`src/rtl/stopwatch_controller_if.sv`:
```
// Stopwatch controller signal bundle: divider/switch/button inputs and MM:SS display outputs.
// master drives the inputs (test/board side); slave is the controller.
interface stopwatch_controller_if;
  logic       clk_1hz;
  logic       clk_2hz;
  logic       clk_blink;
  logic       sw_adj;
  logic       sw_sel;
  logic       btn_pause;
  logic       btn_reset;
  logic [5:0] minutes;
  logic [5:0] seconds;
  logic       blank_min;
  logic       blank_sec;
  logic       running;
  logic [1:0] state;

  modport master (
    output clk_1hz, clk_2hz, clk_blink, sw_adj, sw_sel, btn_pause, btn_reset,
    input  minutes, seconds, blank_min, blank_sec, running, state
  );

  modport slave (
    input  clk_1hz, clk_2hz, clk_blink, sw_adj, sw_sel, btn_pause, btn_reset,
    output minutes, seconds, blank_min, blank_sec, running, state
  );
endinterface

```
`src/rtl/stopwatch_controller.sv`:
```
// IDLE/RUN/PAUSE/ADJ stopwatch FSM with MM:SS count; divider outputs are synchronised data, ticks land
// SYNC_STAGES+1 clk_in edges after a divider rise; all outputs registered, no backpressure.
module stopwatch_controller #(
  parameter int MAX_MIN     = 59,
  parameter int MAX_SEC     = 59,
  parameter int SYNC_STAGES = 2
) (
  input  logic                  clk_in,
  input  logic                  rst,
  stopwatch_controller_if.slave bus
);

  typedef enum logic [1:0] {
    IDLE  = 2'd0,
    RUN   = 2'd1,
    PAUSE = 2'd2,
    ADJ   = 2'd3
  } state_t;

  localparam int         LAST    = SYNC_STAGES - 1;
  localparam logic [5:0] MIN_TOP = 6'(MAX_MIN);
  localparam logic [5:0] SEC_TOP = 6'(MAX_SEC);

  logic [LAST:0] sync_1hz, sync_2hz, sync_blink, sync_adj, sync_sel;
  logic          d_1hz, d_2hz;
  logic          tick_1hz, tick_2hz, adj_s, sel_s, blink_s;

  state_t     state_q;
  logic [5:0] min_q, sec_q;
  logic       blank_min_q, blank_sec_q, running_q;

  assign adj_s    = sync_adj[LAST];
  assign sel_s    = sync_sel[LAST];
  assign blink_s  = sync_blink[LAST];
  assign tick_1hz = sync_1hz[LAST] & ~d_1hz;
  assign tick_2hz = sync_2hz[LAST] & ~d_2hz;

  always_ff @(posedge clk_in or posedge rst) begin
    if (rst) begin
      sync_1hz    <= '0;
      sync_2hz    <= '0;
      sync_blink  <= '0;
      sync_adj    <= '0;
      sync_sel    <= '0;
      d_1hz       <= 1'b0;
      d_2hz       <= 1'b0;
      state_q     <= IDLE;
      min_q       <= 6'd0;
      sec_q       <= 6'd0;
      blank_min_q <= 1'b0;
      blank_sec_q <= 1'b0;
      running_q   <= 1'b0;
    end else begin
      sync_1hz   <= {sync_1hz[LAST-1:0], bus.clk_1hz};
      sync_2hz   <= {sync_2hz[LAST-1:0], bus.clk_2hz};
      sync_blink <= {sync_blink[LAST-1:0], bus.clk_blink};
      sync_adj   <= {sync_adj[LAST-1:0], bus.sw_adj};
      sync_sel   <= {sync_sel[LAST-1:0], bus.sw_sel};
      d_1hz      <= sync_1hz[LAST];
      d_2hz      <= sync_2hz[LAST];

      // Next state is ADJ exactly when adj_s is high, so blanking tracks the registered state.
      blank_min_q <= adj_s & sel_s & blink_s;
      blank_sec_q <= adj_s & ~sel_s & blink_s;

      if (adj_s) begin
        running_q <= 1'b0;
        if (state_q != ADJ) begin
          state_q <= ADJ;
        end else if (bus.btn_reset) begin
          min_q <= 6'd0;
          sec_q <= 6'd0;
        end else if (tick_2hz) begin
          if (sel_s) min_q <= (min_q == MIN_TOP) ? 6'd0 : min_q + 6'd1;
          else       sec_q <= (sec_q == SEC_TOP) ? 6'd0 : sec_q + 6'd1;
        end
      end else if (state_q == ADJ) begin
        state_q   <= PAUSE;
        running_q <= 1'b0;
      end else if (bus.btn_reset) begin
        min_q     <= 6'd0;
        sec_q     <= 6'd0;
        state_q   <= IDLE;
        running_q <= 1'b0;
      end else begin
        if (state_q == RUN && tick_1hz) begin
          if (sec_q == SEC_TOP) begin
            sec_q <= 6'd0;
            min_q <= (min_q == MIN_TOP) ? 6'd0 : min_q + 6'd1;
          end else begin
            sec_q <= sec_q + 6'd1;
          end
        end
        if (bus.btn_pause) begin
          if (state_q == RUN) begin
            state_q   <= PAUSE;
            running_q <= 1'b0;
          end else begin
            state_q   <= RUN;
            running_q <= 1'b1;
          end
        end
      end
    end
  end

  assign bus.minutes   = min_q;
  assign bus.seconds   = sec_q;
  assign bus.blank_min = blank_min_q;
  assign bus.blank_sec = blank_sec_q;
  assign bus.running   = running_q;
  assign bus.state     = state_q;

endmodule

```
`src/flat_wrapper.sv`:
```
// flat-port wrapper written by rule: the top's interface ports become plain ports
module stopwatch_controller_flat 
#(
  parameter int MAX_MIN     = 59,
  parameter int MAX_SEC     = 59,
  parameter int SYNC_STAGES = 2
)
  (clk_in, rst, bus_clk_1hz, bus_clk_2hz, bus_clk_blink, bus_sw_adj, bus_sw_sel, bus_btn_pause, bus_btn_reset, bus_minutes, bus_seconds, bus_blank_min, bus_blank_sec, bus_running, bus_state);
  stopwatch_controller_if bus_i ();
  input  logic clk_in;
  input  logic rst;
  input wire logic [$bits(bus_i.clk_1hz)-1:0] bus_clk_1hz;
  input wire logic [$bits(bus_i.clk_2hz)-1:0] bus_clk_2hz;
  input wire logic [$bits(bus_i.clk_blink)-1:0] bus_clk_blink;
  input wire logic [$bits(bus_i.sw_adj)-1:0] bus_sw_adj;
  input wire logic [$bits(bus_i.sw_sel)-1:0] bus_sw_sel;
  input wire logic [$bits(bus_i.btn_pause)-1:0] bus_btn_pause;
  input wire logic [$bits(bus_i.btn_reset)-1:0] bus_btn_reset;
  output wire logic [$bits(bus_i.minutes)-1:0] bus_minutes;
  output wire logic [$bits(bus_i.seconds)-1:0] bus_seconds;
  output wire logic [$bits(bus_i.blank_min)-1:0] bus_blank_min;
  output wire logic [$bits(bus_i.blank_sec)-1:0] bus_blank_sec;
  output wire logic [$bits(bus_i.running)-1:0] bus_running;
  output wire logic [$bits(bus_i.state)-1:0] bus_state;
  assign bus_i.clk_1hz = bus_clk_1hz;
  assign bus_i.clk_2hz = bus_clk_2hz;
  assign bus_i.clk_blink = bus_clk_blink;
  assign bus_i.sw_adj = bus_sw_adj;
  assign bus_i.sw_sel = bus_sw_sel;
  assign bus_i.btn_pause = bus_btn_pause;
  assign bus_i.btn_reset = bus_btn_reset;
  assign bus_minutes = bus_i.minutes;
  assign bus_seconds = bus_i.seconds;
  assign bus_blank_min = bus_i.blank_min;
  assign bus_blank_sec = bus_i.blank_sec;
  assign bus_running = bus_i.running;
  assign bus_state = bus_i.state;
  stopwatch_controller #(.MAX_MIN(MAX_MIN), .MAX_SEC(MAX_SEC), .SYNC_STAGES(SYNC_STAGES)) u_core (.clk_in(clk_in), .rst(rst), .bus(bus_i));
endmodule
```
`config.mk`:
```
export PLATFORM = asap7
export DESIGN_NAME = stopwatch_controller_flat
export DESIGN_NICKNAME = d
export VERILOG_FILES = /design/src/rtl/stopwatch_controller_if.sv /design/src/rtl/stopwatch_controller.sv /design/src/flat_wrapper.sv
export SDC_FILE = /design/constraint.sdc
export NUM_CORES = 1
export LEC_CHECK = 0
export BUFFER_PORTS_ARGS = -buffer_cell BUFx4_ASAP7_75t_R
export CAP_MARGIN = 0
export CORE_MARGIN = 2.5
export CORE_UTILIZATION = 51
export CORNER = WC
export CTS_CLUSTER_DIAMETER = 10
export DETAILED_ROUTE_END_ITERATION = 16
export GPL_ROUTABILITY_DRIVEN = 0
export PLACE_DENSITY = 0.77
export SETUP_SLACK_MARGIN = 20.0
export SLEW_MARGIN = 5
export SYNTH_ARGS = -nofsm -noshare
export SYNTH_HDL_FRONTEND = slang
export SYNTH_SLANG_ARGS = --single-unit
```
`constraint.sdc`:
```
# times in ps, capacitances in fF
create_clock -name clk_in -period 400 [get_ports clk_in]
set_clock_uncertainty 15 [all_clocks]
set_input_delay 20 -clock clk_in [delete_from_list [all_inputs] [get_ports clk_in]]
set_output_delay 20 -clock clk_in [all_outputs]
set_load 2 [all_outputs]
```
Yosys cells after proc, flatten, opt, wreduce, memory -nomap -nowiden
Index checks and enable logic that the tools add are counted.

word-level totals
  input bits = 9
  flip-flop bits (word level) = 29

operators by class
  multiplexer cells = 30
  $add $sub $neg = 2
  eq/ne operators = 11
  reductions and logical operators = 7
  bitwise gates (word level) = 9

operator list
  operator                                                               count
  6-bit two-way mux                                                      19
  6-bit by 1-bit adder with 6-bit output, second input constant          2
  6-bit equality test, second input constant                             2
  2-bit two-way mux                                                      6
  3-bit != test, second input constant                                   3
  1-bit bitwise AND                                                      6
  2-bit != test, second input constant                                   3
  6-bit AND reduction                                                    1
  3-bit nonzero test                                                     2
  1-bit two-way mux                                                      5
  5-bit AND reduction                                                    1
  4-bit nonzero test                                                     1
  1-bit inverter                                                         3
  2-bit by 1-bit equality test with 1-bit output, second input constant  1
  2-bit equality test, second input constant                             1
  2-bit by 1-bit != test with 1-bit output, second input constant        1
  2-bit AND reduction                                                    1
  1-bit logical AND                                                      1

Longest topological paths before layout
Gate-level depths: netlist of the first run.

  depth after elaboration = 7
  depth in mapped cells = 8
  gate-level depth less buffers = 5

Worst setup path after synthesis of the first run
No wires, ideal clock.

  kind = register to register
  from = register u_core.state_q[0] (netlist: u_core.bus.state[0])
  to = register u_core.sec_q[1] (netlist: u_core.bus.seconds[1])
  clock period less this slack = 440.3 ps
  cell stages (with the launch flop) = 6
  path slack = -40.3 ps
  data arrival time = 385.8 ps
  cells stage by stage = DFFASRHQNx1 -> OR5x1 -> AO221x2 -> BUFx6f -> OR4x1 -> OAI21x1

on the way
  word-level cells in the longest chain between the ends = 4
  elaborated cells on any way between the ends = 8

RTL lines
  element                                         line                        text
  start: declaration                              stopwatch_controller.sv:28  state_t state_q;
  start signal: assignment                        stopwatch_controller.sv:47  state_q <= IDLE;
  start signal: assignment                        stopwatch_controller.sv:69  state_q <= ADJ;
  start signal: assignment                        stopwatch_controller.sv:78  state_q <= PAUSE;
  2-bit by 1-bit equality test with 1-bit output  stopwatch_controller.sv:86  if (state_q == RUN && tick_1hz) begin
  1-bit logical AND                               stopwatch_controller.sv:86
  3-bit nonzero test (no line)                    n/a
  5-bit AND reduction (no line) (*)               n/a
  end signal: assignment                          stopwatch_controller.sv:75  else sec_q <= (sec_q == SEC_TOP) ? 6'd0 : sec_q + 6'd1;
  end signal: assignment                          stopwatch_controller.sv:91  sec_q <= sec_q + 6'd1;
  end: declaration                                stopwatch_controller.sv:29  logic [5:0] min_q, sec_q;

Every way passes the cells marked *; elsewhere a longest branch is shown, timed or not.
A chain may end at the register's enable or synchronous reset.

Final worst setup path of the first run
  from = register u_core.sync_adj[1]
  to = register u_core.sec_q[3] (netlist: u_core.bus.seconds[3])

on the way
  word-level cells in the longest chain between the ends = 2
  elaborated cells on any way between the ends = 7

RTL lines
  element                                                line                        text
  start: declaration                                     stopwatch_controller.sv:24  logic [LAST:0] sync_1hz, sync_2hz, sync_blink, sync_adj, sync_sel;
  start signal: assignment                               stopwatch_controller.sv:57  sync_adj <= {sync_adj[LAST-1:0], bus.sw_adj};
  3-bit != test (no line), or another cell as far along  n/a
  5-bit AND reduction (no line)                          n/a

Several ways; a longest one is shown, not always the timed one.

==> metrics, run 1 <==
outcome=finished with violations; failing checks=negative setup slack; Largest stage delay, worst path=120 ps; DP HPWL=316 um; total track usage=4.21%; FF+latch count, synth=29; Max Clock Freq=2340 MHz; IO Pins=26; starting density of the core=55.4%; Crit path max-delay family=compound AO/OA/AOI/OAI gates; Min Hold Slack=2.81 ps; Vias/cell=5.67; diodes inserted=0; area grow syn2layout=36.7%; Sink Count=29; DP Area=26.1 um^2; # Max-Cap Violations=0; DIE HEIGHT=11.4 um; Inst Count DP=245; DR vias=1560; WL/cell=1.51 um; final setup fails=12; Initial DRC Count=36; CTS buffer count=5; PD cells=5980 nW/um^2; worst path bufs/invs=2; Gate Count Post-Synth=139; Mapped Area=20.8 um^2; Ys Warns=1; global-route wire length before repair=680 um; Hold Path Class=in -> async; final hold vios=0; Design Area, Final=28.4 um^2; Worst Path Max Fanout=7; VDD IR max=2.12 mV; root buffer cell=BUFx2; fin crit period=427 ps; largest net degree at the start of global routing=30; Tcrit/Tclk final=107%; vias in the first global route=1420; CP startpoint kind=flop; Final Instance Count excl. Fillers=275; I/O Buffers=25; Critical Path End Type=flop; worst skew pair latency=77 ps; mean post-synth cell area=0.150 um^2; H-tree depth=2; arrival time worst endpoint=461 ps; leakage=295 nW; Setup WS post-layout=-26.6 ps; Slew HR=41.4%; crit path max-delay cell type=DFFASRHQNx1; WP depth=6; CTS tree=built; DR pass1 iterations=2; crit path cell chain=BUFx3 > XNOR2x2 > AO221x2 > BUFx6f > OAI21x1 > OA211x2; Clk pin slew, worst setup/hold paths=48 ps; GR Overflow Total=0; Worst Setup Path Type=reg -> reg; clk buf depth=2; Distinct cells, synth=30; post-synthesis sequential area ratio=52.9%; layout net count=239; Place WS=-29.2 ps; RSZ-0062 raised after global routing=yes; WL final=416 um; Worst-Margin Slew=188 ps; worst r2r path cells=6; DRC=0; fraction of layout cells with a size suffix above 1=41.6%; max-slew violations=0; core area=37.5 um^2; Die X=11.4 um; die area=130 um^2; Setup TNS Final=-242 ps; Antenna Violating Nets Remaining=0; Req. time, crit path=434 ps; row count=22
==> Yosys cell counts, drive strengths merged <==
cell        n  area [um^2]
INV        32         1.47
DFFASRHQN  29         11.0
AO21        9        0.787
BUF         9         1.12
OR3         9        0.787
OAI21       7        0.816
NOR2        6        0.525
AND3        4        0.350
OA211       4        0.467
OR2         4        0.350
AND2        3        0.262
AOI21       3        0.350
OA21        3        0.306
OR4         3        0.306
AND4        2        0.204
AO221       2        0.306
OAI22       2        0.292
AO22        1        0.146
AO32        1        0.117
AOI221      1        0.204
NAND2       1       0.0875
OA31        1        0.219
OR5         1        0.117
TIEHI       1       0.0437
XNOR2       1        0.160
==> worst paths after layout <==
kind                                               from  slack, ps                                 to
max reg2reg                u_core.sync_adj[1]$_DFF_PP0_        -27  u_core.bus.seconds[3]$_DFFE_PP0P_
min                                                 rst          3       u_core.sync_adj[0]$_DFF_PP0_
min in group clk_in                         bus_clk_2hz         12       u_core.sync_2hz[0]$_DFF_PP0_
max                        u_core.sync_adj[1]$_DFF_PP0_        -27  u_core.bus.seconds[3]$_DFFE_PP0P_
min reg2reg                u_core.sync_sel[0]$_DFF_PP0_         44       u_core.sync_sel[1]$_DFF_PP0_
max in group asynchronous                           rst        317  u_core.bus.minutes[4]$_DFFE_PP0P_
==> worst min-delay path, cell delays in order <==
cell and delay (ps):
BUFx2 23, BUFx4 38, INVx2 73
==> cells in the final DEF, fill, tap and decap left out, drive strengths merged <==
cell type,n
OAI21,7
AO32,1
NAND2,1
OA21,3
AO21,9
OA211,4
OR5,1
AND2,3
TIEHI,29
AO221,2
OR3,9
OA31,1
AOI221,1
OR4,3
DFFASRHQN,29
INV,35
BUF,70
AND4,2
NOR2,6
AND3,4
OR2,4
AOI21,3
OAI22,2
XNOR2,1
AO22,1
==> kinds of logic (layout without fill, tap and decap cells) <==
group	Yosys count	count (layout)	synth area share, %
buf+inv	41	105	12.5
compound gates	34	34	19.3
simple gates	33	33	14.4
flops	29	29	52.9
other cells	1	29	0.210
xor+xnor	1	1	0.771
==> where the power goes <==
group	leakage, nW	switching, W	internal (W)
logic	219	0.0000302	0.0000316
clock network	8.96	0.0000257	0.0000131
registers	67.1	0.00000670	0.0000623
==> layout make-up <==
cell class              instances  area (um^2)
well taps                      44         1.28
multi-input cells              68         7.17
fillers                       185         9.11
inverters                      32         1.49
repair buffers                 65         5.58
flip-flops and latches         29         11.0
clock buffers                   5        0.365
clock inverters                 3        0.262
tie cells                      29         1.27
==> registers in the layout, summed over array words and instances, names as in the netlist, 2 cells and up <==
register / cells
u_core.bus.minutes: 6
u_core.bus.seconds: 6
u_core.bus.state: 2
u_core.sync_1hz: 2
u_core.sync_2hz: 2
u_core.sync_adj: 2
u_core.sync_blink: 2
u_core.sync_sel: 2
==> repair_timing <==
item                                   in CTS  in global routing
resized for setup                           2                  1
pin swaps                                   5                  4
endpoints found under the hold margin      41                  0
setup buffers                               1                  1
setup endpoints to repair                  12                 12
hold buffers                               20                  0
gates cloned                                0                  0
==> stage by stage <==
stage                     total power, W  utilization, %
after floorplan                 0.000113               -
after global placement          0.000128            69.7
after detailed placement        0.000130            69.7
after CTS                       0.000170            75.5
after global routing            0.000177            75.7
final                           0.000170            75.7
==> metal layers <==
layer	track usage (%)	routed length [um]	vias to the layer above
M1	-	-	603
M2	8.05	146	845
M3	8.59	208	93
M4	2.63	46	19
M5	1.26	15	0
M6	0	0	0
M7	0	0	-
Power figures use the tool's default switching activity.
==> run 2: changes to the inputs <==
CORE_UTILIZATION = 30   (was 51)
PLACE_DENSITY = unset   (was 0.77)
==> run 2 against run 1 <==
The flow still finishes with violations (negative setup slack). Sequential cell count is the same. First-iteration DRC count increased by 67%. Total power grew 1.4%. Final cell count is 8.0% higher. Sequential power barely moved.
==> metrics, run 2 (same netlist as run 1, synthesis figures left out) <==
Vias/cell=5.24 (-7.6%); layout net count=246 (+2.9%); Max Clock Freq=2380 MHz (+1.3%); DP HPWL=314 um (-0.35%); Worst Setup Path Type=reg -> reg; CTS tree=built; Slew HR=39.3% (-2.1 points); power consumption=0.000172 W (+1.4%); DIE HEIGHT=13.3 um (+17%); Sink Count=29 (unchanged); commonest non-fill, non-tap cell in the layout=BUFx2; fill cell instance count of the final layout=368 (+99%); Critical R2R Capture=u_core.bus.seconds[3]$_DFFE_PP0P_; DR pass1 iterations=2 (unchanged); final setup fails=12 (unchanged); global-route wire length before repair=701 um (+3.1%); Min Hold Slack=6.06 ps (+3.25 ps); final hold vios=0 (unchanged); Hold Startpoint=bus_btn_reset; GR Overflow Total=0 (unchanged); die area=178 um^2 (+37%); hold path endpoint=u_core.bus.seconds[0]$_DFFE_PP0P_; DRC=0 (unchanged); CTS buffer count=5 (unchanged); leakage=307 nW (+4.2%); Worst-Margin Slew=194 ps (+6.82 ps); I/O Buffers=25 (unchanged); max-slew violations=0 (unchanged); Pint=0.000114 W (+6.4%); Critical Path End Type=flop; Sw Ratio=33.8% (-3.1 points); worst r2r path cells=6 (unchanged); Clk network pwr share=23.2% (+0.4 points); Setup WS post-layout=-20.9 ps (+5.64 ps); CP startpoint kind=flop; WL/cell=1.46 um (-3.4%); clk buf depth=2 (unchanged); VDD IR max=1.40 mV (-34%); largest net degree at the start of global routing=30 (unchanged); core area=66.9 um^2 (+78%); Req. time, crit path=431 ps (-4 ps); worst skew pair latency=73 ps (-4 ps); RSZ-0062 raised after global routing=yes; Worst Hold Depth=4; failing checks=negative setup slack; R2R setup slack=-21 ps (+6 ps); fraction of layout cells with a size suffix above 1=43.0% (+1.5 points); WL final=434 um (+4.3%); DR vias=1556 (-0.26%); outcome=finished with violations; Reg power frac=39.9% (-0.8 points); starting density of the core=31.1% (-24 points); most frequent cells in the layout=46 x BUFx2, 29 x DFFASRHQNx1, 29 x TIEHIx1; Clk pin slew, worst setup/hold paths=41 ps (-7 ps); Worst Path Max Fanout=7 (unchanged); row count=30 (+36%); Combinational Power Share=36.9% (+0.4 points); total track usage=3.05% (-1.2 points); Antenna Violating Nets Remaining=0 (unchanged); NetSw=0.0000582 W (-7.0%); H-tree depth=2 (unchanged); IO Pins=26 (unchanged); PD cells=5860 nW/um^2 (-2.0%); vias in the first global route=1483 (+4.4%); root buffer cell=BUFx2; Initial DRC Count=60 (+67%); Tcrit/Tclk final=105% (-1.4 points); # Max-Cap Violations=0 (unchanged); Worst R2R Start=u_core.sync_adj[1]$_DFF_PP0_; area grow syn2layout=41.5%; Die X=13.3 um (+17%); diodes inserted=0 (unchanged); fin crit period=421 ps (-5.64 ps); Hold Path Class=in -> reg; arrival time worst endpoint=452 ps (-9 ps)
-- run 2: cell count changes in the layout (fill, tap and decap cells not counted), sizes merged --
cell | before | now
BUF | 70 | 79
INV | 35 | 32
-- run 2: final cells by class --
cell class | count | area [um^2] | area share (%)
clock buffer | 7 | 0.612 | 2.08
inverter | 32 | 1.49 | 5.05
multi-input combinational | 68 | 7.17 | 24.4
sequential | 29 | 11.0 | 37.4
tap | 60 | 1.75 | 5.95
tie | 29 | 1.27 | 4.31
timing repair buffer | 72 | 6.14 | 20.9
-- run 2: power groups by stage --
stage	clock (W)	sequential, W	combinational, W
floorplan	0	0.0000714	0.0000414
global placement	0	0.0000704	0.0000594
detailed placement	0	0.0000704	0.0000597
CTS	0.0000407	0.0000689	0.0000637
global route	0.0000430	0.0000693	0.0000676
finish	0.0000399	0.0000688	0.0000636
-- run 2: worst max path at each step --
stage / start / endpoint / slack (ps) / cells past startpoint
3_5_place_dp: u_core.sync_adj[1]$_DFF_PP0_ / u_core.bus.minutes[1]$_DFFE_PP0P_ / -26 / 6
5_1_grt: u_core.sync_adj[1]$_DFF_PP0_ / u_core.bus.seconds[3]$_DFFE_PP0P_ / -30 / 6
6_report: u_core.sync_adj[1]$_DFF_PP0_ / u_core.bus.seconds[3]$_DFFE_PP0P_ / -21 / 6
3_3_place_gp: u_core.sync_adj[1]$_DFF_PP0_ / u_core.bus.minutes[1]$_DFFE_PP0P_ / -22 / 6
4_1_cts: u_core.sync_adj[1]$_DFF_PP0_ / u_core.bus.seconds[3]$_DFFE_PP0P_ / -20 / 7
2_1_floorplan: u_core.bus.state[0]$_DFFE_PP0P_ / u_core.bus.seconds[1]$_DFFE_PP0P_ / -40 / 5
-- run 2: routing by layer --
| metal | up-vias | GRT usage, % | wire (um) |
|---|---|---|---|
| M7 | - | 0 | 0 |
| M6 | 0 | 0 | 0 |
| M5 | 0 | 0.995 | 15 |
| M4 | 16 | 1.84 | 42 |
| M3 | 72 | 6.03 | 213 |
| M2 | 852 | 6.04 | 163 |
| M1 | 616 | - | - |
-- run 2: through the flow --
stage / worst slack, ps / util [%] / instance area (um^2) / cells / setup TNS [ps]
finish: -20.9 / 44.0 / 29.4 / 297 / -178
global route: -30.2 / 44.0 / 29.4 / 297 / -285
CTS: -20.2 / 43.6 / 29.2 / 294 / -148
detailed placement: -25.7 / 39.8 / 26.7 / 262 / -193
global placement: -22.1 / 39.8 / 26.7 / 262 / -149
floorplan: -40.1 / - / 22.0 / 167 / -240
-- run 2: what timing repair did --
action	CTS	global route
resized for setup	4	0
cloned	0	0
setup buffers	6	3
hold buffers	19	0
endpoints found under the setup margin	12	12
pin swaps	6	2
endpoints found under the hold margin	41	0
-- run 2: worst max-delay path, cell delays in order (launching register included) --
cell and delay (ps):
DFFASRHQNx1 117, INVx4 18, OR5x1 77, AO221x2 72, BUFx6f 38, OAI21x1 17, OA211x2 40
==> run 3: changes to the inputs <==
PLACE_DENSITY = 0.49   (was unset)
==> run 3 against run 2 <==
The run still ends with negative setup slack unresolved. Via count shrank 3.3%. Register-to-register slack is essentially flat. Utilization fell by 0.57 points. First-iteration DRC count is 38% lower. Cell area fell by 1.3%. Count of clock-buffer cells in the layout unchanged. Worst hold slack improved by 0.53 ps. Combinational power decreased by 1%. Sequential cell count unchanged. Routed wire length decreased by 2.3%. Critical endpoint is now u_core.bus.minutes[4]$_DFFE_PP0P_. Largest cell class unchanged. Largest power group unchanged. Highest routed layer unchanged.
==> metrics, run 3 (same netlist as run 1, synthesis figures left out) <==
root buffer cell=BUFx2; Hold Path Class=in -> reg; worst skew pair latency=73 ps (about the same); WL/cell=1.46 um (-0.29%); Worst Setup Path Type=reg -> reg; final core utilization=43.4% (-0.57 points); max-slew violations=0 (unchanged); WL final=424 um (-2.3%); DP Area=26.7 um^2 (+0.27%); DR vias=1505 (-3.3%); fraction of layout cells with a size suffix above 1=42.0% (-1.0 points); Clk pin slew, worst setup/hold paths=41 ps (about the same); Design Area, Final=29.0 um^2 (-1.3%); R2R setup slack=-21 ps (about the same); RSZ-0062 raised after global routing=yes; Max Clock Freq=2380 MHz (about the same); Pint=0.000113 W (-0.52%); leakage=299 nW (-2.6%); die area=178 um^2 (unchanged); I/O Buffers=25 (unchanged); vias in the first global route=1460 (-1.6%); layout net count=240 (-2.4%); row count=30 (unchanged); outcome=finished with violations; Antenna Violating Nets Remaining=0 (unchanged); global-route wire length before repair=701 um (unchanged); PD cells=5920 nW/um^2 (+1.0%); core area=66.9 um^2 (unchanged); arrival time worst endpoint=446 ps (-6 ps); Reg power frac=40.2% (+0.3 points); H-tree depth=2 (unchanged); # Max-Cap Violations=0 (unchanged); largest net degree at the start of global routing=30 (unchanged); Sw Ratio=34.0% (+0.18 points); NetSw=0.0000584 W (+0.27%); DRC=0 (unchanged); failing checks=negative setup slack; Slew HR=40.5% (+1.2 points); area grow syn2layout=39.7%; CTS buffer count=5 (unchanged); commonest non-fill, non-tap cell in the layout=BUFx2; diodes inserted=0 (unchanged); total track usage=3.07% (+0.019 points); DR pass1 iterations=2 (unchanged); Worst Path Max Fanout=6 (-1); VDD IR max=1.18 mV (-16%); Combinational Power Share=36.5% (-0.4 points); DP HPWL=323 um (+2.8%); DIE HEIGHT=13.3 um (unchanged); Tcrit/Tclk final=105% (about the same); clk buf depth=2 (unchanged); Sink Count=29 (unchanged); CTS tree=built; Die X=13.3 um (unchanged); Setup WS post-layout=-20.6 ps (+0.385 ps); most frequent cells in the layout=40 x BUFx2, 29 x DFFASRHQNx1, 29 x TIEHIx1; Worst-Margin Slew=191 ps (-3.84 ps); starting density of the core=31.1% (unchanged); crit path cell chain=INVx4 > OR5x1 > BUFx3 > AO221x2 > OA31x2 > OAI22x1; final setup fails=11 (-1); Largest stage delay, worst path=124 ps (+7 ps); GR Overflow Total=0 (unchanged); worst path bufs/invs=2 (unchanged); Vias/cell=5.17 (-1.3%); Clk network pwr share=23.3% (about the same); IO Pins=26 (unchanged); crit path max-delay cell type=DFFASRHQNx1; final hold vios=0 (unchanged); Req. time, crit path=425 ps (-6 ps); Initial DRC Count=37 (-38%); CP startpoint kind=flop; Crit path max-delay family=compound AO/OA/AOI/OAI gates; Critical Path End Type=flop; fin crit period=421 ps (-0.385 ps)
[run 3: cell types whose count changed in the layout (fill, tap and decap cells not counted), sizes merged]
cell	before	now
BUF	79	73
[run 3: cell type report]
class	instances	area, um^2
clock buffers	7	0.612
multi-input cells	68	7.23
well taps	60	1.75
inverters	32	1.49
tie cells	29	1.27
fillers	363	37.9
flip-flops and latches	29	11.0
repair buffers	66	5.70
[run 3: power by group through the flow]
stage / logic (W) / clock network (W) / registers, W
floorplan: 0.0000414 / 0 / 0.0000714
global placement: 0.0000596 / 0 / 0.0000705
finish: 0.0000627 / 0.0000401 / 0.0000691
detailed placement: 0.0000600 / 0 / 0.0000708
CTS: 0.0000629 / 0.0000410 / 0.0000693
global route: 0.0000668 / 0.0000434 / 0.0000699
[run 3: worst min-delay path: cells and delay by family]
family / cells / cell delay [ps]
buf+inv: 3 / 85
compound gates: 1 / 18
[run 3: what timing repair did]
action,4_1_cts,5_1_grt
hold buffers,17,2
pin swaps,6,7
gates resized for setup,6,1
setup endpoints to repair,12,12
setup buffers,1,1
endpoints found under the hold margin,41,5
[run 3: final timing paths]
path,cells past startpoint,endpoint,from
worst max-delay path,6,u_core.bus.minutes[4]$_DFFE_PP0P_,u_core.sync_adj[1]$_DFF_PP0_
worst min-delay path,4,u_core.bus.minutes[4]$_DFFE_PP0P_,bus_btn_reset
worst max register to register,6,u_core.bus.minutes[4]$_DFFE_PP0P_,u_core.sync_adj[1]$_DFF_PP0_
worst min register to register,1,u_core.sync_blink[1]$_DFF_PP0_,u_core.sync_blink[0]$_DFF_PP0_
max in group asynchronous,3,u_core.bus.running$_DFFE_PP0P_,rst
min in group asynchronous,3,u_core.bus.minutes[3]$_DFFE_PP0P_,rst
[run 3: metal layers]
metal / GRT usage (%) / routed length (um) / up-vias / part of all wire (%)
M5: 0.927 / 12 / 0 / 2.8
M4: 1.86 / 36 / 16 / 8.5
M6: 0 / 0 / 0 / 0
M3: 5.56 / 199 / 43 / 47
M2: 6.72 / 175 / 842 / 41
M7: 0 / 0 / - / 0
M1: - / - / 604 / -
[run 3: per-stage QoR]
step           total power (W)  worst slack [ps]  hold WS [ps]  instances  TNS (ps)
3_5_place_dp          0.000131             -27.3          23.6        263      -185
6_report              0.000172             -20.6          6.59        291      -151
4_1_cts               0.000173             -19.7         -42.2        288      -149
2_1_floorplan         0.000113             -40.1         -13.9        167      -240
5_1_grt               0.000180             -33.6          2.11        291      -338
3_3_place_gp          0.000130             -24.1          23.7        263      -151
